==> src/rtl/tile_pad_sequencer_pkg.sv <==
// Shared constants and beat bundle for the multi-channel tile padder.
// Sizes here are fixed for every channel of the sequencer.
package tile_pad_sequencer_pkg;

  localparam int LANES           = 16;
  localparam int LANE_W          = 8;
  localparam int SZI             = 16;
  localparam int MIN_TILE_SIZE_N = 16;
  localparam int MAX_TILE_SIZE_M = 512;

  localparam int BEAT_W = LANES * LANE_W;
  localparam int TSZ_W  = $clog2(MAX_TILE_SIZE_M + 1);
  localparam int RD_W   = $clog2(MAX_TILE_SIZE_M);
  localparam int WIN_W  = $clog2(SZI);

  typedef struct packed {
    logic [BEAT_W-1:0] value;
    logic              valid;
    logic              new_tile;
  } beat_t;

  // Last read-count index: clamp(m, MIN, MAX) - 1 (zero maps to MIN).
  function automatic logic [RD_W-1:0] pad_last(
    input logic [TSZ_W-1:0] m
  );
    logic [TSZ_W-1:0] p;
    if (m > TSZ_W'(MAX_TILE_SIZE_M))
      p = TSZ_W'(MAX_TILE_SIZE_M);
    else if (m < TSZ_W'(MIN_TILE_SIZE_N))
      p = TSZ_W'(MIN_TILE_SIZE_N);
    else
      p = m;
    return RD_W'(p - TSZ_W'(1));
  endfunction

endpackage

==> src/rtl/tile_pad_channel.sv <==
// One channel: valid-window gate with pad/hold, plus tile-read counter.
// All outputs are registered one cycle after the staged beat.
module tile_pad_channel
  import tile_pad_sequencer_pkg::*;
#(
  parameter int EARLY = 3
) (
  input  logic             clk,
  input  logic             reset,
  input  beat_t            s,
  input  logic             start_rd,
  input  logic [TSZ_W-1:0] tile_size_m,
  input  logic             pad_mode,
  output beat_t            q,
  output logic             done,
  output logic             done_early,
  output logic             overrun
);

  typedef enum logic { W_IDLE, W_ACTIVE } win_st_t;
  typedef enum logic { R_IDLE, R_COUNT } rd_st_t;

  win_st_t           win_st;
  logic [WIN_W-1:0]  win_cnt;
  logic [BEAT_W-1:0] hold;
  logic              in_win;
  logic [WIN_W-1:0]  cur_cnt;

  rd_st_t            rd_st, rd_st_n;
  logic [RD_W-1:0]   rd_cnt, rd_cnt_n;
  logic [RD_W-1:0]   lim, lim_n;
  logic              ovr_set;

  // cur_cnt is the window index of the beat being presented now.
  always_comb begin
    in_win  = s.new_tile || (win_st == W_ACTIVE);
    cur_cnt = s.new_tile ? '0 : win_cnt;
  end

  always_comb begin
    rd_st_n  = rd_st;
    rd_cnt_n = rd_cnt;
    lim_n    = lim;
    ovr_set  = 1'b0;
    unique case (rd_st)
      R_IDLE: begin
        if (start_rd) begin
          rd_st_n  = R_COUNT;
          rd_cnt_n = '0;
          lim_n    = pad_last(tile_size_m);
        end
      end
      R_COUNT: begin
        if (rd_cnt == lim) begin
          if (start_rd) begin
            rd_cnt_n = '0;
            lim_n    = pad_last(tile_size_m);
          end else begin
            rd_st_n = R_IDLE;
          end
        end else begin
          rd_cnt_n = rd_cnt + RD_W'(1);
          ovr_set  = start_rd;
        end
      end
    endcase
  end

  always_ff @(posedge clk) begin
    if (reset) begin
      win_st     <= W_IDLE;
      win_cnt    <= '0;
      hold       <= '0;
      q          <= '0;
      rd_st      <= R_IDLE;
      rd_cnt     <= '0;
      lim        <= '0;
      done       <= 1'b0;
      done_early <= 1'b0;
      overrun    <= 1'b0;
    end else begin
      if (in_win) begin
        win_st  <= (cur_cnt == WIN_W'(SZI - 1)) ? W_IDLE : W_ACTIVE;
        win_cnt <= cur_cnt + WIN_W'(1);
        hold    <= s.value;
      end
      q.value    <= in_win ? s.value : (pad_mode ? hold : '0);
      q.valid    <= in_win & s.valid;
      q.new_tile <= s.new_tile;

      rd_st      <= rd_st_n;
      rd_cnt     <= rd_cnt_n;
      lim        <= lim_n;
      done       <= (rd_st_n == R_COUNT) && (rd_cnt_n == lim_n);
      done_early <= (rd_st_n == R_COUNT) &&
                    (rd_cnt_n == lim_n - RD_W'(EARLY));
      overrun    <= overrun | ovr_set;
    end
  end

endmodule

==> src/rtl/tile_pad_sequencer.sv <==
// Multi-channel tile padder: input staging and per-channel bus slicing.
// Each channel runs an independent tile_pad_channel.
module tile_pad_sequencer
  import tile_pad_sequencer_pkg::*;
#(
  parameter int NCH    = 2,
  parameter int EARLY  = 3,
  parameter int IN_LAT = 1
) (
  input  logic                  clk,
  input  logic                  reset,
  input  logic [NCH*BEAT_W-1:0] d_value,
  input  logic [NCH-1:0]        d_valid,
  input  logic [NCH-1:0]        d_new_tile,
  input  logic [NCH-1:0]        start_rd,
  input  logic [TSZ_W-1:0]      tile_size_m,
  input  logic                  pad_mode,
  output logic [NCH*BEAT_W-1:0] q_value,
  output logic [NCH-1:0]        q_valid,
  output logic [NCH-1:0]        q_new_tile,
  output logic [NCH-1:0]        done,
  output logic [NCH-1:0]        done_early,
  output logic [NCH-1:0]        overrun
);

  for (genvar ch = 0; ch < NCH; ch++) begin : g_ch
    beat_t d_beat;
    beat_t q_beat;
    beat_t stg [IN_LAT];

    assign d_beat.value    = d_value[ch*BEAT_W +: BEAT_W];
    assign d_beat.valid    = d_valid[ch];
    assign d_beat.new_tile = d_new_tile[ch];

    always_ff @(posedge clk) begin
      if (reset) begin
        for (int i = 0; i < IN_LAT; i++) stg[i] <= '0;
      end else begin
        stg[0] <= d_beat;
        for (int i = 1; i < IN_LAT; i++) stg[i] <= stg[i-1];
      end
    end

    tile_pad_channel #(
      .EARLY(EARLY)
    ) u_ch (
      .clk        (clk),
      .reset      (reset),
      .s          (stg[IN_LAT-1]),
      .start_rd   (start_rd[ch]),
      .tile_size_m(tile_size_m),
      .pad_mode   (pad_mode),
      .q          (q_beat),
      .done       (done[ch]),
      .done_early (done_early[ch]),
      .overrun    (overrun[ch])
    );

    assign q_value[ch*BEAT_W +: BEAT_W] = q_beat.value;
    assign q_valid[ch]    = q_beat.valid;
    assign q_new_tile[ch] = q_beat.new_tile;
  end

endmodule
==> config.mk <==
export PLATFORM = ihp-sg13g2
export DESIGN_NAME = tile_pad_sequencer
export DESIGN_NICKNAME = d
export VERILOG_FILES = /design/src/rtl/tile_pad_sequencer_pkg.sv /design/src/rtl/tile_pad_channel.sv /design/src/rtl/tile_pad_sequencer.sv
export SDC_FILE = /design/constraint.sdc
export NUM_CORES = 1
export LEC_CHECK = 0
export ABC_AREA = 1
export BUFFER_PORTS_ARGS = -buffer_cell sg13g2_buf_2
export CAP_MARGIN = 20
export CORE_ASPECT_RATIO = 1.75
export CORE_UTILIZATION = 50
export DETAILED_ROUTE_END_ITERATION = 10
export GPL_TIMING_DRIVEN = 0
export PLACE_DENSITY = 0.79
export SLEW_MARGIN = 25
export SYNTH_ARGS = -nofsm -noshare
export SYNTH_HDL_FRONTEND = slang
export SYNTH_SLANG_ARGS = --single-unit
==> constraint.sdc <==
create_clock -name clk -period 2.4 [get_ports clk]
set_clock_uncertainty 0.2 [all_clocks]
set_input_delay 0.24 -clock clk [delete_from_list [all_inputs] [get_ports clk]]
set_output_delay 0.24 -clock clk [all_outputs]
set_load 0.02 [all_outputs]
==> ihp-sg13g2_excerpts/config.mk <==
# Some lines of ihp-sg13g2/config.mk
# The design's config.mk overrides what is set with ?=.
export DONT_USE_CELLS += \
sg13g2_lgcp_1 \
sg13g2_sighold \
sg13g2_slgcp_1 \
sg13g2_dfrbp_2
export IO_PLACER_V ?= Metal2
export IO_PLACER_H ?= Metal3
export CORE_MARGIN ?= 17.5
export PLACE_DENSITY ?= 0.65
export MIN_ROUTING_LAYER    ?= Metal2
export MAX_ROUTING_LAYER    ?= Metal5
==> ihp-sg13g2_excerpts/tech.lef <==
# Some lines of ihp-sg13g2/lef/sg13g2_tech.lef
LAYER Metal2
  TYPE ROUTING ;
  DIRECTION VERTICAL ;
  PITCH 0.48 ;
  WIDTH 0.20 ;
END Metal2
LAYER Metal3
  TYPE ROUTING ;
  DIRECTION HORIZONTAL ;
  PITCH 0.42 ;
  WIDTH 0.20 ;
END Metal3
LAYER Metal4
  TYPE ROUTING ;
  DIRECTION VERTICAL ;
  PITCH 0.48 ;
  WIDTH 0.20 ;
END Metal4
LAYER Metal5
  TYPE ROUTING ;
  DIRECTION HORIZONTAL ;
  PITCH 0.42 ;
  WIDTH 0.20 ;
END Metal5
# Some lines of ihp-sg13g2/lef/sg13g2_stdcell.lef
SITE CoreSite
  CLASS CORE ;
  SIZE 0.48 BY 3.78 ;
END CoreSite
==> ihp-sg13g2_excerpts/setRC.tcl <==
# Some lines of ihp-sg13g2/setRC.tcl
# kohm/um and pF/um, for estimates until the routed wires are extracted.
set_layer_rc -layer Metal2 -resistance 2.53519E-03 -capacitance 1.69121E-04
set_layer_rc -layer Metal3 -resistance 1.54329E-03 -capacitance 1.82832E-04
set_layer_rc -layer Metal4 -resistance 6.31424E-04 -capacitance 1.66454E-04
set_layer_rc -layer Metal5 -resistance 6.84051E-04 -capacitance 8.57431E-05
set_wire_rc -signal -resistance 2.07259E-03 -capacitance 1.73072E-04
set_wire_rc -clock -resistance 2.48603E-03 -capacitance 1.44812E-04
==> ihp-sg13g2_excerpts/cells.lib <==
/* Parts of the Liberty data used for synthesis and timing (excerpt, values as in the source). It
   holds, for a selection of cell families, the type with the most instances after synthesis of run
   1. It also covers part of the worst setup path after layout of run 1. Delay tables are given for
   some arcs of that path. The other tables are samples, cut to their first index points. Other
   cells, attributes and tables are omitted. */
/* ihp-sg13g2/lib/sg13g2_stdcell_typ_1p20V_25C.lib */
library (sg13g2_stdcell_typ_1p20V_25C) {
  delay_model : table_lookup;
  capacitive_load_unit (1,pf);
  leakage_power_unit : "1pW";
  time_unit : "1ns";
  voltage_unit : "1V";
  input_threshold_pct_fall : 50;
  input_threshold_pct_rise : 50;
  nom_temperature : 25;
  nom_voltage : 1.2;
  output_threshold_pct_fall : 50;
  output_threshold_pct_rise : 50;
  slew_lower_threshold_pct_fall : 20;
  slew_lower_threshold_pct_rise : 20;
  slew_upper_threshold_pct_fall : 80;
  slew_upper_threshold_pct_rise : 80;
  operating_conditions (sg13g2_stdcell_typ_1p20V_25C) {
    process : 1;
    temperature : 25;
    voltage : 1.2;
  }
  power_lut_template (POWER_7x7ds1) {
    variable_1 : input_transition_time;
    variable_2 : total_output_net_capacitance;
  }
  lu_table_template (TIMING_DELAY_7x7ds1) {
    variable_1 : input_net_transition;
    variable_2 : total_output_net_capacitance;
  }
  power_lut_template (passive_POWER_7x1ds1) {
    variable_1 : input_transition_time;
  }
  cell (sg13g2_a21oi_1) {
    area : 9.072;
    cell_leakage_power : 114.477;
    pin (Y) {
      direction : "output";
      function : "!((A1*A2)+B1)";
      internal_power () {
        related_pin : "B1";
        rise_power (POWER_7x7ds1) {
          index_1 ("0.0186, 0.0966");
          index_2 ("0.001, 0.0234, 0.039");
          values ( \
            "0.00220478, 0.00264468, 0.0026041", \
            "0.00214634, 0.00240001, 0.00244723" \
          );
        }
      }
    }
    pin (A1) {
      direction : "input";
      capacitance : 0.00301392;
      rise_capacitance : 0.00298592;
      fall_capacitance : 0.00304192;
    }
    pin (A2) {
      direction : "input";
      capacitance : 0.00304949;
      rise_capacitance : 0.00309582;
      fall_capacitance : 0.00300316;
    }
    pin (B1) {
      direction : "input";
      capacitance : 0.00287829;
      rise_capacitance : 0.0029488;
      fall_capacitance : 0.00280779;
    }
  }
  cell (sg13g2_dfrbpq_1) {
    area : 48.9888;
    cell_leakage_power : 510.516;
    pin (Q) {
      direction : "output";
      function : "IQ";
    }
    pin (CLK) {
      direction : "input";
      capacitance : 0.00276968;
      rise_capacitance : 0.00296935;
      fall_capacitance : 0.00253673;
      internal_power () {
        rise_power (passive_POWER_7x1ds1) {
          index_1 ("0.0186, 0.0966");
          values ( \
            "0.0110468, 0.0106605" \
          );
        }
      }
    }
    pin (D) {
      direction : "input";
      capacitance : 0.00141962;
      rise_capacitance : 0.00140953;
      fall_capacitance : 0.00142972;
    }
    pin (RESET_B) {
      direction : "input";
      capacitance : 0.00508666;
      rise_capacitance : 0.00509659;
      fall_capacitance : 0.00507838;
    }
    ff (IQ,IQN) {
      clear : "RESET_B'";
      clocked_on : "CLK";
      next_state : "D";
    }
  }
  cell (sg13g2_nand2_1) {
    area : 7.2576;
    cell_leakage_power : 81.2456;
    pin (Y) {
      direction : "output";
      function : "!(A*B)";
    }
    pin (A) {
      direction : "input";
      capacitance : 0.00288593;
      rise_capacitance : 0.00292764;
      fall_capacitance : 0.00284422;
    }
    pin (B) {
      direction : "input";
      capacitance : 0.00297812;
      rise_capacitance : 0.00309603;
      fall_capacitance : 0.0028602;
    }
  }
  cell (sg13g2_nand3_1) {
    area : 9.072;
    pin (Y) {
      direction : "output";
      function : "!(A*B*C)";
      timing () {
        related_pin : "C";
        timing_sense : negative_unate;
        timing_type : combinational;
        cell_fall (TIMING_DELAY_7x7ds1) {
          index_1 ("0.0186, 0.0966, 0.174, 0.3294, 0.6408, 1.263, 2.5074");
          index_2 ("0.001, 0.0234, 0.039, 0.0648, 0.108, 0.18, 0.3");
          values ( \
            "0.0571511, 0.192513, 0.285443, 0.439264, 0.696317, 1.12471, 1.839", \
            "0.0828929, 0.223763, 0.317191, 0.471129, 0.728545, 1.15743, 1.87152", \
            "0.099889, 0.250183, 0.344842, 0.499122, 0.756678, 1.18554, 1.8998", \
            "0.123249, 0.295429, 0.395541, 0.55316, 0.811579, 1.24064, 1.95658", \
            "0.153729, 0.37037, 0.482429, 0.65214, 0.919915, 1.35218, 2.06685", \
            "0.191117, 0.4857, 0.621321, 0.817591, 1.11162, 1.56554, 2.29138", \
            "0.248953, 0.650458, 0.832689, 1.07665, 1.42319, 1.93123, 2.70611" \
          );
        }
      }
    }
    pin (A) {
      direction : "input";
      capacitance : 0.00287977;
      rise_capacitance : 0.00291574;
      fall_capacitance : 0.0028438;
    }
    pin (B) {
      direction : "input";
      capacitance : 0.00300949;
      rise_capacitance : 0.00311491;
      fall_capacitance : 0.00290407;
    }
    pin (C) {
      direction : "input";
      capacitance : 0.00297917;
      rise_capacitance : 0.00310025;
      fall_capacitance : 0.00285809;
    }
  }
  cell (sg13g2_nor2b_1) {
    area : 9.072;
    cell_leakage_power : 130.258;
    pin (Y) {
      direction : "output";
      function : "!(A+!B_N)";
    }
    pin (A) {
      direction : "input";
      capacitance : 0.00292348;
      rise_capacitance : 0.00299738;
      fall_capacitance : 0.00284958;
    }
    pin (B_N) {
      direction : "input";
      capacitance : 0.00226593;
      rise_capacitance : 0.00229613;
      fall_capacitance : 0.00223574;
    }
  }
  cell (sg13g2_nor3_2) {
    area : 16.3296;
    pin (Y) {
      direction : "output";
      function : "!(A+B+C)";
      timing () {
        related_pin : "B";
        timing_sense : negative_unate;
        timing_type : combinational;
        cell_rise (TIMING_DELAY_7x7ds1) {
          index_1 ("0.0186, 0.0966, 0.174, 0.3294, 0.6408, 1.263, 2.5074");
          index_2 ("0.001, 0.0468, 0.078, 0.1296, 0.216, 0.36, 0.6");
          values ( \
            "0.0646975, 0.269395, 0.406645, 0.633352, 1.01275, 1.64505, 2.69874", \
            "0.0892436, 0.298488, 0.43628, 0.663492, 1.04352, 1.67575, 2.72967", \
            "0.103805, 0.324675, 0.46273, 0.689967, 1.07028, 1.70316, 2.75697", \
            "0.121817, 0.374676, 0.516109, 0.744561, 1.12484, 1.75806, 2.81241", \
            "0.144463, 0.459076, 0.61494, 0.853322, 1.23753, 1.87139, 2.92623", \
            "0.178861, 0.584793, 0.771326, 1.04058, 1.44919, 2.09473, 3.1501", \
            "0.233236, 0.762208, 1.00207, 1.33103, 1.8054, 2.50736, 3.5984" \
          );
        }
      }
    }
    pin (A) {
      direction : "input";
      capacitance : 0.00575969;
      rise_capacitance : 0.00569391;
      fall_capacitance : 0.00582547;
    }
    pin (B) {
      direction : "input";
      capacitance : 0.0057518;
      rise_capacitance : 0.00575015;
      fall_capacitance : 0.00575344;
    }
    pin (C) {
      direction : "input";
      capacitance : 0.00557185;
      rise_capacitance : 0.00574315;
      fall_capacitance : 0.00540054;
    }
  }
}
# ---- Yosys cells after proc, flatten, opt, wreduce, memory -nomap -nowiden
# Memories as Yosys holds them, arrays and structs flattened.
# Index checks and enable logic that the tools add are counted.
dict set report classes {
  n_reduce_logical 8
  n_bitwise 6
  order_cmp 2
  muxes 49
  n_addsub 10
  eq_ne 8
}
# op n
set op_table {}
lappend op_table {{two-way mux 128 bit} 4}
lappend op_table {{two-way mux 130 bit} 2}
lappend op_table {{OR reduction 130 bit} 2}
lappend op_table {{two-way mux 9 bit} 20}
lappend op_table {{case mux 9 bit (2 select lines)} 4}
lappend op_table {{== test 9 bit} 6}
lappend op_table {{subtractor 9 x 1 -> 9 bit (second input constant)} 4}
lappend op_table {{adder 9 x 1 -> 9 bit (second input constant)} 2}
lappend op_table {{subtractor 9 x 2 -> 9 bit (second input constant)} 2}
lappend op_table {{two-way mux 1 bit} 15}
lappend op_table {{greater-than comparator 10 bit (second input constant)} 1}
lappend op_table {{less-than comparator 10 x 5 -> 1 bit (second input constant)} 1}
lappend op_table {{adder 4 x 1 -> 4 bit (second input constant)} 2}
lappend op_table {{== test 4 bit (second input constant)} 2}
lappend op_table {{two-way mux 4 bit} 2}
lappend op_table {{logical AND 1 bit} 4}
lappend op_table {{case mux 1 bit (2 select lines)} 2}
lappend op_table {{bitwise AND 1 bit} 2}
lappend op_table {{logical OR 1 bit} 2}
lappend op_table {{NOT 1 bit} 2}
lappend op_table {{bitwise OR 1 bit} 2}
dict set report totals {
  ff_bits 570
  mem_bits_rw 260
  in_bits 275
  mem_count 2
  word_cells 109
  output_inout_bits 266
}
# name depth width read_ports rd_clocked_by_memory_dff write_ports line
set mem_list {}
lappend mem_list {{g_ch[0].stg} 1 130 1 0 1 tile_pad_sequencer.sv:29} ;# beat_t stg [IN_LAT];
lappend mem_list {{g_ch[1].stg} 1 130 1 0 1 tile_pad_sequencer.sv:29}

# ---- Logic depth before layout (Yosys ltp)
# Gate-level depths: netlist of run 1.
dict set report depth {
  depth_word 13
  ltp_mapped 21
  mapped_depth_nobuf 19
}

# ---- By module
# Synthesis of run 1 repeated with hierarchy kept, for this count alone.
dict set report hier_totals {
  cells_unflattened 3388
  hier_area_um2 62362.7
}
# mod cells_each area_per_inst_um2 instances seq_area_each_um2
set by_module_without_submodules {}
lappend by_module_without_submodules {tile_pad_channel 1289 22230.0 2 13961.8}
lappend by_module_without_submodules {tile_pad_sequencer 810 17902.7 1 12737.1}

# ---- Worst setup path before layout of run 1
# OpenSTA, ideal clock, no wires.
dict set report synth_path {
  path_kind {register to register}
  startpoint {reg g_ch[1].u_ch.rd_cnt[6]}
  endpoint {reg g_ch[1].u_ch.done_early}
  arrival_time_ns 1.558
  path_stages_with_launch 20
  setup_ns 0.127
  synth_period_minus_slack_ns 1.885
  n_path_buf 4
  slack_ns 0.515
  cell_sequence {dfrbpq_1 > buf_8 > xnor2_1 > nand2_1 > nor2_2 > nand3_1 > buf_4 > a21oi_2 > buf_4 > nand2_1 > o21ai_1 > buf_1 > nand3_1 > nor2_2 > inv_2 > nand2_2 > nand2_2 > nor2_2 > nand3_1 > nor3_2}
}
dict set report synth_via {
  elab_chain_len 6
  word_cells_on_any_way 12
  cone_classes {add/sub (2); eq/ne (2); mux (7); reduce/logical (1)}
}
# element line
set synth_lines {}
lappend synth_lines {{start, declared} tile_pad_channel.sv:30} ;# logic [RD_W-1:0] rd_cnt, rd_cnt_n;
lappend synth_lines {{start signal, assigned} tile_pad_channel.sv:92} ;# rd_cnt <= rd_cnt_n;
lappend synth_lines {{== test 9 bit} tile_pad_channel.sv:54} ;# if (rd_cnt == lim) begin
lappend synth_lines {{two-way mux 9 bit} tile_pad_channel.sv:54}
lappend synth_lines {{case mux 9 bit (2 select lines)} tile_pad_channel.sv:45} ;# unique case (rd_st)
lappend synth_lines {{subtractor 9 x 2 -> 9 bit} tile_pad_channel.sv:96} ;# (rd_cnt_n == lim_n - RD_W'(EARLY));
lappend synth_lines {{== test 9 bit} tile_pad_channel.sv:96}
lappend synth_lines {{logical AND 1 bit (*)} tile_pad_channel.sv:95} ;# done_early <= (rd_st_n == R_COUNT) &&
lappend synth_lines {{end signal, assigned} tile_pad_channel.sv:95}
lappend synth_lines {{end, declared} tile_pad_channel.sv:16} ;# output logic done_early,
# Mark *: on every way between the ends. The rest lies on a longest branch, timed or not.
# A chain may end at the register's enable or synchronous reset.

# ---- Worst setup path in the final report of run 1
# Same ends and word-level chain as after synthesis.

# ---- The excerpt's cells in the synthesized netlist of run 1
# lib_cell n area_um2
set synth_cell_usage {}
lappend synth_cell_usage {dfrbpq_1 830 40660.7}
lappend synth_cell_usage {nand2_1 620 4499.7}
lappend synth_cell_usage {a21oi_1 548 4971.5}
lappend synth_cell_usage {nand3_1 301 2730.7}
lappend synth_cell_usage {nor2b_1 272 2467.6}
lappend synth_cell_usage {nor3_2 2 32.7}
lappend synth_cell_usage {{other types (25)} 500 4200.3}
lappend synth_cell_usage {{all cells} 3073 59563.1}

# ---- Slew, load and delay along the final worst setup path of run 1
# Extracted parasitics: loads include the wires, and delays are computed at the effective capacitance, not at the whole load.
dict set report layout_path_start {
  path_kind {register to register}
  launch_clock_arrival_ns 0.3395
}
# lib_cell pins edge_in_out input_wire_delay_ns input_slew_ns load_cap_pF arc_delay_ns
set layout_path_arcs {}
lappend layout_path_arcs {dfrbpq_1 {CLK to Q} {rise to rise} 0.0000 0.0233 0.0105 0.1863}
lappend layout_path_arcs {buf_8 {A to X} {rise to rise} 0.0001 0.0521 0.0312 0.0839}
lappend layout_path_arcs {xnor2_1 {B to Y} {rise to rise} 0.0005 0.0295 0.0088 0.0978}
lappend layout_path_arcs {nand2_1 {A to Y} {rise to fall} 0.0002 0.1008 0.0070 0.0840}
lappend layout_path_arcs {nor2_2 {B to Y} {fall to rise} 0.0001 0.0629 0.0128 0.0824}
lappend layout_path_arcs {nand3_1 {B to Y} {rise to fall} 0.0002 0.0740 0.0042 0.0921}
lappend layout_path_arcs {buf_4 {A to X} {fall to fall} 0.0000 0.0650 0.0344 0.1079}
lappend layout_path_arcs {nand2_2 {A to Y} {fall to rise} 0.0001 0.0407 0.0292 0.0704}
lappend layout_path_arcs {nand2_2 {A to Y} {rise to fall} 0.0006 0.0710 0.0091 0.0621}
lappend layout_path_arcs {buf_8 {A to X} {fall to fall} 0.0000 0.0518 0.0146 0.0837}
lappend layout_path_arcs {buf_2 {A to X} {fall to fall} 0.0001 0.0221 0.0403 0.1151}
lappend layout_path_arcs {nand2_1 {A to Y} {fall to rise} 0.0004 0.0738 0.0038 0.0474}
lappend layout_path_arcs {nand2_1 {B to Y} {rise to fall} 0.0000 0.0360 0.0145 0.0983}
lappend layout_path_arcs {nand2_2 {A to Y} {fall to rise} 0.0002 0.0961 0.0124 0.0612}
lappend layout_path_arcs {nand3_1 {C to Y} {rise to fall} 0.0001 0.0476 0.0203 0.1846}
lappend layout_path_arcs {nor2_2 {A to Y} {fall to rise} 0.0004 0.1947 0.0105 0.1143}
lappend layout_path_arcs {inv_2 {A to Y} {rise to fall} 0.0001 0.0770 0.0072 0.0402}
lappend layout_path_arcs {nand2_2 {A to Y} {fall to rise} 0.0001 0.0264 0.0141 0.0418}
lappend layout_path_arcs {nand2_2 {A to Y} {rise to fall} 0.0004 0.0603 0.0063 0.0518}
lappend layout_path_arcs {nor2_2 {B to Y} {fall to rise} 0.0000 0.0377 0.0059 0.0517}
lappend layout_path_arcs {nand3_1 {A to Y} {rise to fall} 0.0001 0.0444 0.0122 0.1220}
lappend layout_path_arcs {nor3_2 {B to Y} {fall to rise} 0.0003 0.1218 0.0031 0.1038}
dict set report layout_capture {
  arrival_time_ns 2.3263
  required_time_ns 2.4172
  slack_ns 0.0909
}

==> reports/summary.txt, run 1 <==
status: complete, but fails checks
failing checks: fanout limit
Internal: 28.12 mW
Slew @ Worst Pin: 0.4230 ns
grt ovf: 0
Gate Count Post-Synth: 3073
die height: 491.6 um
Hold Fails Final Rpt: 0
clk root buf: buf_16
DRT antenna net count: 0
flops & latches, synth: 830
max-fanout violation count: 2
minimum clock period: 2.309 ns
critical path capture point type: flip-flop
hold slack: 0.06413 ns
worst-skew pair later-pin latency: 0.35 ns
DRT Metal2 WL: 85760 um
Reg clk slew, reported paths: 0.03 ns
share of cells above drive strength 1: 14.49%
vias in the first global route: 27.95k
die width: 295.9 um
Vias per Instance: 5.707
Setup Viol. Count Final: 0
final layout net count: 5314
initial antenna violation count: 1
register area: 40660 um2
Multi-input gate area: 16650 um2
routed wire length: 159500 um
filler instances: 4892
logic gate share of total power: 6.9%
Switch Pwr: 5.699 mW
CTS tree: built
worst min-delay path class: reg -> reg
largest net degree at the start of global routing: 17
Critical Path RT: 2.42 ns
unrepaired setup endpoints after global routing: yes
io pins: 541
fin. max-slew vios: 0
tap cells: 0
gr usage total: 14.06%
clock tree buffer depth: 3
crit path DAT: 2.33 ns
clock share of power: 35.2%
setup TNS: 0 ns
Synth-to-Final Area Change: 38.06%
fin crit share: 96.21%
Critical Path Source Type: flip-flop
Yosys warnings: 1
Max Fclk: 433.1 MHz
detailed placement HPWL: 112400 um
Seq pwr share: 58.0%
Pleak: 2910 nW
Iter 0 DRT Violations: 2286
wire length on Metal3: 59780 um
CTS H-tree depth: 4
sw frac: 16.85%
first-pass GRT wire length: 230600 um
Max Cap Viol: 0
# DRC: 0
DR pass1 iterations: 5
Wirelength per Cell: 31.60 um
CP Class: reg -> reg
Pwr Density: 411.4 nW/um2
Initial Util: 50.38%
row cnt: 120
core area: 118200 um2
sequential area share after synthesis: 68.26%
Max-slew headroom: 83.13%
RD Place Congestion: 0.5990
die footprint: 145500 um2
Syn Area/Cell: 19.38 um2
post-synth cell types: 31
PortBufs: 535
cts bufs inserted: 121
Metal4 wire len: 13880 um
Crit Path Max Fanout: 8
mapped cell area: 59560 um2
clk sink count: 830
worst IR drop on VDD: 0.01009 V
via count: 28.80k
## final timing paths
kind,start,endpoint,slack (ns),cells after the start
hold reg to reg,g_ch[0].stg[0][1],g_ch[0].u_ch.q[1],0.06,1
hold / removal,g_ch[0].stg[0][1],g_ch[0].u_ch.q[1],0.06,1
setup reg to reg,g_ch[1].u_ch.rd_cnt[6],g_ch[1].u_ch.done_early,0.09,21
setup / recovery,g_ch[1].u_ch.rd_cnt[6],g_ch[1].u_ch.done_early,0.09,21
## flip-flops by register name (all words and copies together), names as in the netlist
| register | cells |
|---|---|
| g_ch.stg | 260 |
| g_ch.u_ch.overrun | 2 |
| g_ch.u_ch.win_cnt | 8 |
| g_ch.u_ch.done | 2 |
| g_ch.u_ch.hold | 256 |
| g_ch.u_ch.q | 260 |
| g_ch.u_ch.win_st | 2 |
| g_ch.u_ch.lim | 18 |
| g_ch.u_ch.rd_cnt | 18 |
| g_ch.u_ch.done_early | 2 |
| g_ch.u_ch.rd_st | 2 |
## critical path: stages, from the launching register on
cell	delay [ns]
dfrbpq_1	0.19
buf_8	0.08
xnor2_1	0.10
nand2_1	0.08
nor2_2	0.08
nand3_1	0.09
buf_4	0.11
nand2_2	0.07
nand2_2	0.06
buf_8	0.08
buf_2	0.12
nand2_1	0.05
nand2_1	0.10
nand2_2	0.06
nand3_1	0.18
nor2_2	0.11
inv_2	0.04
nand2_2	0.04
nand2_2	0.05
nor2_2	0.05
nand3_1	0.12
nor3_2	0.10
## layout make-up
cell class	instances	share of cell area [%]
multi-input combinational	1940	20.24
clock inverter	1	0.008826
buffer	245	2.381
timing repair buffer	1014	13.08
clock buffer	129	7.116
tie	830	7.326
antenna	1	0.006619
sequential	830	49.45
inverter	57	0.3928
## cell usage after synthesis
cell type | number | area (um2)
nand2_1 | 620 | 4500
nand3_1 | 301 | 2731
xor2_1 | 7 | 101.6
nor2_2 | 5 | 54.43
nor3_1 | 11 | 99.79
nor4_1 | 5 | 54.43
buf_4 | 7 | 101.6
buf_2 | 7 | 63.50
nor4_2 | 1 | 21.77
nand4_1 | 9 | 97.98
or2_1 | 1 | 9.072
a21o_1 | 1 | 12.70
o21ai_1 | 15 | 136.1
inv_2 | 7 | 50.80
tiehi | 1 | 7.258
buf_1 | 224 | 1626
nand3b_1 | 4 | 50.80
nor2b_1 | 272 | 2468
a21oi_2 | 2 | 29.03
dfrbpq_1 | 830 | 40660
nand2b_1 | 6 | 54.43
xnor2_1 | 23 | 333.8
inv_1 | 50 | 272.2
nand2_2 | 11 | 119.8
and2_1 | 8 | 72.58
nor3_2 | 2 | 32.66
nor2b_2 | 1 | 12.70
a21oi_1 | 548 | 4971
and3_1 | 4 | 50.80
nor2_1 | 83 | 602.4
buf_8 | 7 | 165.1
## power groups by stage
stage          sequential, mW  clock (mW)  combinational (mW)
6_report                 19.6        11.9                2.33
5_1_grt                  19.6        12.4                2.53
4_1_cts                  19.6        11.8                2.21
3_5_place_dp             19.7           0                1.91
3_3_place_gp             19.7           0                1.73
2_1_floorplan            19.8           0               0.996
## cells by family after synthesis
| family | Yosys count | share of synthesized area [%] |
|---|---|---|
| simple gates | 1344 | 18.52 |
| compound gates | 566 | 8.645 |
| buf+inv | 302 | 3.826 |
| other cells | 1 | 0.01218 |
| xor+xnor | 30 | 0.7311 |
| flops | 830 | 68.26 |
## metrics by stage
| stage | area [um2] | setup WS [ns] | total power [mW] | utilization [%] | cells |
|---|---|---|---|---|---|
| after CTS | 82160 | 0.007308 | 33.61 | 69.50 | 5044 |
| after global routing | 82230 | -0.09594 | 34.55 | 69.55 | 5046 |
| after detailed placement | 71940 | -0.2894 | 21.64 | 60.85 | 4644 |
| after floorplan | 65580 | 0.5149 | 20.76 | - | 3902 |
| final | 82230 | 0.09088 | 33.83 | 69.55 | 5047 |
| after global placement | 70430 | 0.1130 | 21.44 | 59.57 | 4437 |
## cell usage in the layout, fill, tap and decap left out
cell type,synthesis,routed
a21o_1,1,1
a21oi_1,548,546
a21oi_2,2,4
and2_1,8,8
and3_1,4,4
antennanp,0,1
buf_1,224,428
buf_16,0,129
buf_2,7,551
buf_4,7,8
buf_8,7,7
dfrbpq_1,830,830
dlygate4sd3_1,0,265
inv_1,50,50
inv_2,7,8
nand2_1,620,619
nand2_2,11,12
nand2b_1,6,6
nand3_1,301,301
nand3b_1,4,4
nand4_1,9,9
nor2_1,83,81
nor2_2,5,7
nor2b_1,272,272
nor2b_2,1,1
nor3_1,11,10
nor3_2,2,3
nor4_1,5,5
nor4_2,1,1
o21ai_1,15,15
or2_1,1,1
tiehi,1,830
xnor2_1,23,23
xor2_1,7,7
## per-layer routing
metal / global-route usage, % / vias up / part of all wire (%)
Metal5: 0 / - / 0.031
Metal4: 2.128 / 23 / 8.7
Metal3: 18.40 / 1503 / 37
Metal1: - / 13927 / -
Metal2: 37.97 / 13350 / 54
## timing repair
item	in CTS	in global routing
hold endpoints to repair	268	0
hold buffers	265	0
resized for setup	2	14
setup endpoints to repair	2	53
pin swaps	4	8
setup buffers	5	2
Power figures use the tool's default switching activity.
==> inputs of run 2 (changes only) <==
clock period = 2.85 ns   (was 2.4 ns; I/O delays follow)
==> run 2 against run 1 <==
  * Clock-buffer cell count did not move
  * The run still ends with fanout limit unresolved
  * Total power fell by 16%
  * Critical path depth fell by 11
  * Critical path type is now in -> reg
  * Global-route usage barely moved
  * Die area did not move
==> reports/summary.txt, run 2 (synthesis gave the netlist of run 1 again) <==
fin. max-slew vios: 0
minimum clock period: 2.498 ns
crit-path most repeated cell: buf_1
Max Fclk: 400.3 MHz
die width: 295.9 um
Pleak: 2915 nW
worst IR drop on VDD: 0.009219 V
Max Cap Viol: 0
initial antenna violation count: 2
Metal4 wire len: 14220 um
PortBufs: 535
tap cells: 0
cts bufs inserted: 121
row cnt: 120
Reg clk slew, reported paths: 0.03 ns
Max-slew headroom: 83.09%
Worst path slowest cell: dlygate4sd3_1
# DRC: 0
Crit Path Max Fanout: 8
DRT Metal2 WL: 85900 um
core area: 118200 um2
crit path buf inv count: 9
logic gate share of total power: 6.8%
grt ovf: 0
Hold Fails Final Rpt: 0
DP Cell Count: 4644
wire length on Metal3: 59770 um
first-pass GRT wire length: 231300 um
detailed placement HPWL: 112400 um
CP Class: in -> reg
largest net degree at the start of global routing: 17
Initial Util: 50.38%
critical path's top delay family: buffers and inverters
peak per-stage delay on the critical path: 0.36 ns
most frequent cells in the layout: dfrbpq_1, tiehi, nand2_1
Critical Path Source Type: input port
vias in the first global route: 27.97k
worst-skew pair later-pin latency: 0.35 ns
final layout net count: 5305
status: complete, but fails checks
via count: 28.77k
max layer used: Metal5
routed wire length: 160000 um
die height: 491.6 um
Iter 0 DRT Violations: 2351
Switch Pwr: 4.805 mW
n_diodes: 0
Setup Viol. Count Final: 0
Largest regs: g_ch.stg x260, g_ch.u_ch.q x260, g_ch.u_ch.hold x256
critical path capture point type: flip-flop
Internal: 23.67 mW
Seq pwr share: 58.0%
io pins: 541
CTS tree: built
clk root buf: buf_16
Slew @ Worst Pin: 0.4239 ns
worst min-delay path class: reg -> reg
Pwr Density: 346.9 nW/um2
RD Place Congestion: 0.5990
gr usage total: 14.10%
max-fanout violation count: 1
Wirelength per Cell: 31.77 um
CTS H-tree depth: 4
Critical Path RT: 2.87 ns
clk sink count: 830
Post-Layout Cell Count: 5037
die footprint: 145500 um2
unrepaired setup endpoints after global routing: no
Vias per Instance: 5.712
DR pass1 iterations: 5
number of post-CTS setup repair buffers: 0
sw frac: 16.87%
Synth-to-Final Area Change: 37.82%
clock share of power: 35.2%
setup TNS: 0 ns
failing checks: fanout limit
crit path DAT: 2.52 ns
DRT antenna net count: 0
clock tree buffer depth: 3
CP Cell Sequence: dlygate4sd3_1, buf_1, buf_1, buf_1, buf_2, buf_1, buf_1, buf_1, buf_1, nor2b_1
fin crit share: 87.66%
share of cells above drive strength 1: 14.21%
run 2: final timing paths:
path | endpoint | slack, ns | cells past startpoint | from
worst max-delay path | g_ch[0].stg[0][124] | 0.35 | 10 | reset
worst min-delay path | g_ch[0].u_ch.q[1] | 0.07 | 1 | g_ch[0].stg[0][1]
worst max register to register | g_ch[1].u_ch.done_early | 0.37 | 19 | g_ch[1].u_ch.rd_cnt[6]
worst min register to register | g_ch[0].u_ch.q[1] | 0.07 | 1 | g_ch[0].stg[0][1]
run 2: layout make-up:
| type | instances | area (um2) |
|---|---|---|
| Buffer | 245 | 1956 |
| Clock buffer | 129 | 5851 |
| Clock inverter | 1 | 7.258 |
| Fill cell | 4907 | 36140 |
| Inverter | 57 | 323.0 |
| Multi-Input combinational cell | 1940 | 16620 |
| Sequential cell | 830 | 40660 |
| Tie cell | 830 | 6024 |
| Timing Repair Buffer | 1005 | 10650 |
run 2: layer usage:
| layer | GRT usage [%] | vias up |
|---|---|---|
| Metal2 | 38.16 | 13351 |
| Metal3 | 18.45 | 1490 |
| Metal1 | - | 13889 |
| Metal5 | 0 | - |
| Metal4 | 2.050 | 42 |
run 2: stage by stage:
step	worst slack [ns]	cell area (um2)	hold WS (ns)	util, %	total power, mW
final	0.3518	82090	0.06520	69.44	28.48
after global routing	0.1365	82090	0.04784	69.44	29.08
after CTS	0.1176	82090	0.03159	69.43	28.30
after detailed placement	0.1156	71940	0.05945	60.85	18.22
after global placement	0.5413	70430	0.05831	59.57	18.05
after floorplan	0.9649	65580	0.05344	-	17.48
run 2: what timing repair did:
action	CTS	global route
resized for setup	0	1
setup endpoints to repair	0	6
hold buffers	263	0
endpoints found under the hold margin	264	0
run 2: worst reg2reg max path, stage delays in order, from the launching register on:
cell      delay (ns)
dfrbpq_1        0.19
buf_8           0.08
xnor2_1         0.10
nand2_1         0.09
nor2_2          0.08
nand3_1         0.09
buf_4           0.11
nand2_2         0.07
nand2_2         0.06
buf_8           0.08
buf_1           0.15
o21ai_1         0.24
nand3_1         0.26
nor2_2          0.13
inv_2           0.05
nand2_2         0.04
nand2_2         0.05
nor2_2          0.05
nand3_1         0.13
nor3_2          0.11
run 2: power groups by stage:
stage / Clock (mW) / Sequential, mW / Combinational, mW
2_1_floorplan: 0 / 16.6 / 0.839
3_3_place_gp: 0 / 16.6 / 1.45
3_5_place_dp: 0 / 16.6 / 1.61
4_1_cts: 9.95 / 16.5 / 1.86
5_1_grt: 10.4 / 16.5 / 2.12
6_report: 10.0 / 16.5 / 1.95
==> inputs of run 3 (changes only) <==
==> constraint.sdc (replaced) <==
create_clock -name clk -period 2.85 [get_ports clk]
set_clock_uncertainty 0.2 [all_clocks]
set_input_delay 0 -clock clk [delete_from_list [all_inputs] [get_ports clk]]
set_output_delay 0 -clock clk [all_outputs]
set_load 0.02 [all_outputs]
==> run 3 against run 2 <==
  * The flow still finishes with violations (fanout limit)
  * Routed wire length is 14% higher
  * Sequential share of layout area shrank 2.6 points
  * Largest cell class unchanged
  * First-iteration DRC count up 25%
  * Clock-buffer cell count stayed put
  * Largest power group unchanged
  * Critical endpoint is now g_ch[1].u_ch.done_early
  * Total power up 1.4%
==> reports/summary.txt, run 3 (synthesis gave the netlist of run 1 again) <==
Crit Path Max Fanout: 8
PortBufs: 535
detailed placement HPWL: 112400 um
filler instances: 4323
clk root buf: buf_16
crit-path most repeated cell: nand2_2
core area: 118200 um2
final layout net count: 5578
setup slack, reg-to-reg: 0.35 ns
initial antenna violation count: 1
worst IR drop on VDD: 0.008154 V
Wirelength per Cell: 34.22 um
cts bufs inserted: 121
logic gate share of total power: 7.8%
clock share of power: 35.0%
first-pass GRT wire length: 260900 um
fin. max-slew vios: 0
sw frac: 17.32%
largest net degree at the start of global routing: 17
DR pass1 iterations: 5
Switch Pwr: 5.002 mW
Critical Path Source Type: flip-flop
Iter 0 DRT Violations: 2946
DP Cell Count: 4644
Internal: 23.87 mW
Worst path slowest cell: nand3_1
RD Place Congestion: 0.5990
fin crit share: 87.69%
most frequent cells in the layout: dfrbpq_1, tiehi, nand2_1
CTS tree: built
die footprint: 145500 um2
Metal4 wire len: 19600 um
routed wire length: 181700 um
post-CTS sizing: 0
crit path DAT: 2.52 ns
failing checks: fanout limit
Multi-input gate area: 16620 um2
Reg clk slew, reported paths: 0.02 ns
DRT antenna net count: 0
Max Cap Viol: 0
die height: 491.6 um
Slew @ Worst Pin: 0.4536 ns
peak per-stage delay on the critical path: 0.26 ns
Synth-to-Final Area Change: 45.30%
critical path capture point type: flip-flop
unrepaired setup endpoints after global routing: no
minimum clock period: 2.499 ns
worst min-delay path class: in -> reg
Pleak: 2793 nW
hold slack: 0.03275 ns
worst-skew pair later-pin latency: 0.35 ns
register area: 40660 um2
Max-slew headroom: 81.91%
vias in the first global route: 30.59k
Seq pwr share: 57.2%
status: complete, but fails checks
Critical Path RT: 2.87 ns
n_diodes: 0
Initial Util: 50.38%
# DRC: 0
final core utilization: 73.20%
max-fanout violation count: 1
Hold Fails Final Rpt: 0
share of cells above drive strength 1: 13.47%
row cnt: 120
Pwr Density: 333.7 nW/um2
Post-Layout Cell Count: 5310
CP Class: reg -> reg
io pins: 541
Setup Viol. Count Final: 0
Vias per Instance: 6.016
clk sink count: 830
clock tree buffer depth: 3
tap cells: 0
CTS H-tree depth: 4
via count: 31.94k
die width: 295.9 um
DRT Metal2 WL: 94550 um
grt ovf: 0
wire length on Metal3: 67150 um
Largest regs: g_ch.stg x260, g_ch.u_ch.q x260, g_ch.u_ch.hold x256
setup TNS: 0 ns
CP Cell Sequence: buf_8, xnor2_1, nand2_1, nor2_2, nand3_1, buf_4, nand2_2, nand2_2, buf_8, buf_1, o21ai_1, nand3_1, nor2_2, inv_2, nand2_2, nand2_2, nor2_2, nand3_1, nor3_2
Max Fclk: 400.1 MHz
gr usage total: 15.95%
## run 3: cell count changes in the layout (fill, tap and decap cells not counted)
cell,previous run,this run
dlygate4sd3_1,263,536
buf_1,430,431
buf_2,543,542
## run 3: critical path, delay by kind of cell, from the launching register on
family | cells | cell delay, ns
AO/OA/AOI/OAI | 1 | 0.24
XOR/XNOR | 1 | 0.10
buffers and inverters | 5 | 0.47
flip-flops | 1 | 0.19
AND/OR/NAND/NOR | 12 | 1.17
## run 3: timing repair
item / 4_1_cts / 5_1_grt
endpoints found under the setup margin: 0 / 0
hold endpoints to repair: 320 / 0
hold buffers: 536 / 0
setup buffers: 0 / 0
## run 3: power by group through the flow
stage	sequential, mW	clock, mW	combinational [mW]
2_1_floorplan	16.6	0	0.839
3_3_place_gp	16.6	0	1.45
3_5_place_dp	16.6	0	1.61
4_1_cts	16.5	9.95	2.07
5_1_grt	16.5	10.5	2.41
6_report	16.5	10.1	2.25
## run 3: final timing paths
path                          start                 endpoint  cells past startpoint
max          g_ch[1].u_ch.rd_cnt[6]  g_ch[1].u_ch.done_early                     19
max reg2reg  g_ch[1].u_ch.rd_cnt[6]  g_ch[1].u_ch.done_early                     19
min                   d_new_tile[1]        g_ch[1].stg[0][0]                      3
min reg2reg       g_ch[0].stg[0][1]        g_ch[0].u_ch.q[1]                      1
## run 3: final cells by class
type                       instances  share of cell area, %
timing repair buffer            1278                  17.46
sequential                       830                  46.98
tie                              830                  6.960
buffer                           245                  2.260
multi-input combinational       1940                  19.20
clock buffer                     129                  6.761
clock inverter                     1               0.008386
inverter                          57                 0.3732
## run 3: per-layer routing
| layer | track usage [%] | vias up | part of all wire (%) |
|---|---|---|---|
| Metal5 | 0.04216 | - | 0.23 |
| Metal4 | 2.562 | 52 | 11 |
| Metal3 | 20.58 | 2265 | 37 |
| Metal2 | 43.27 | 15185 | 52 |
| Metal1 | - | 14441 | - |
## run 3: stage by stage
stage          setup slack (ns)  instance area [um2]  total power [mW]
6_report                 0.3508                86550             28.88
5_1_grt                  0.1437                86550             29.40
4_1_cts                  0.3436                86550             28.51
3_5_place_dp             0.3503                71940             18.22
3_3_place_gp             0.5630                70430             18.05
2_1_floorplan            0.9649                65580             17.48
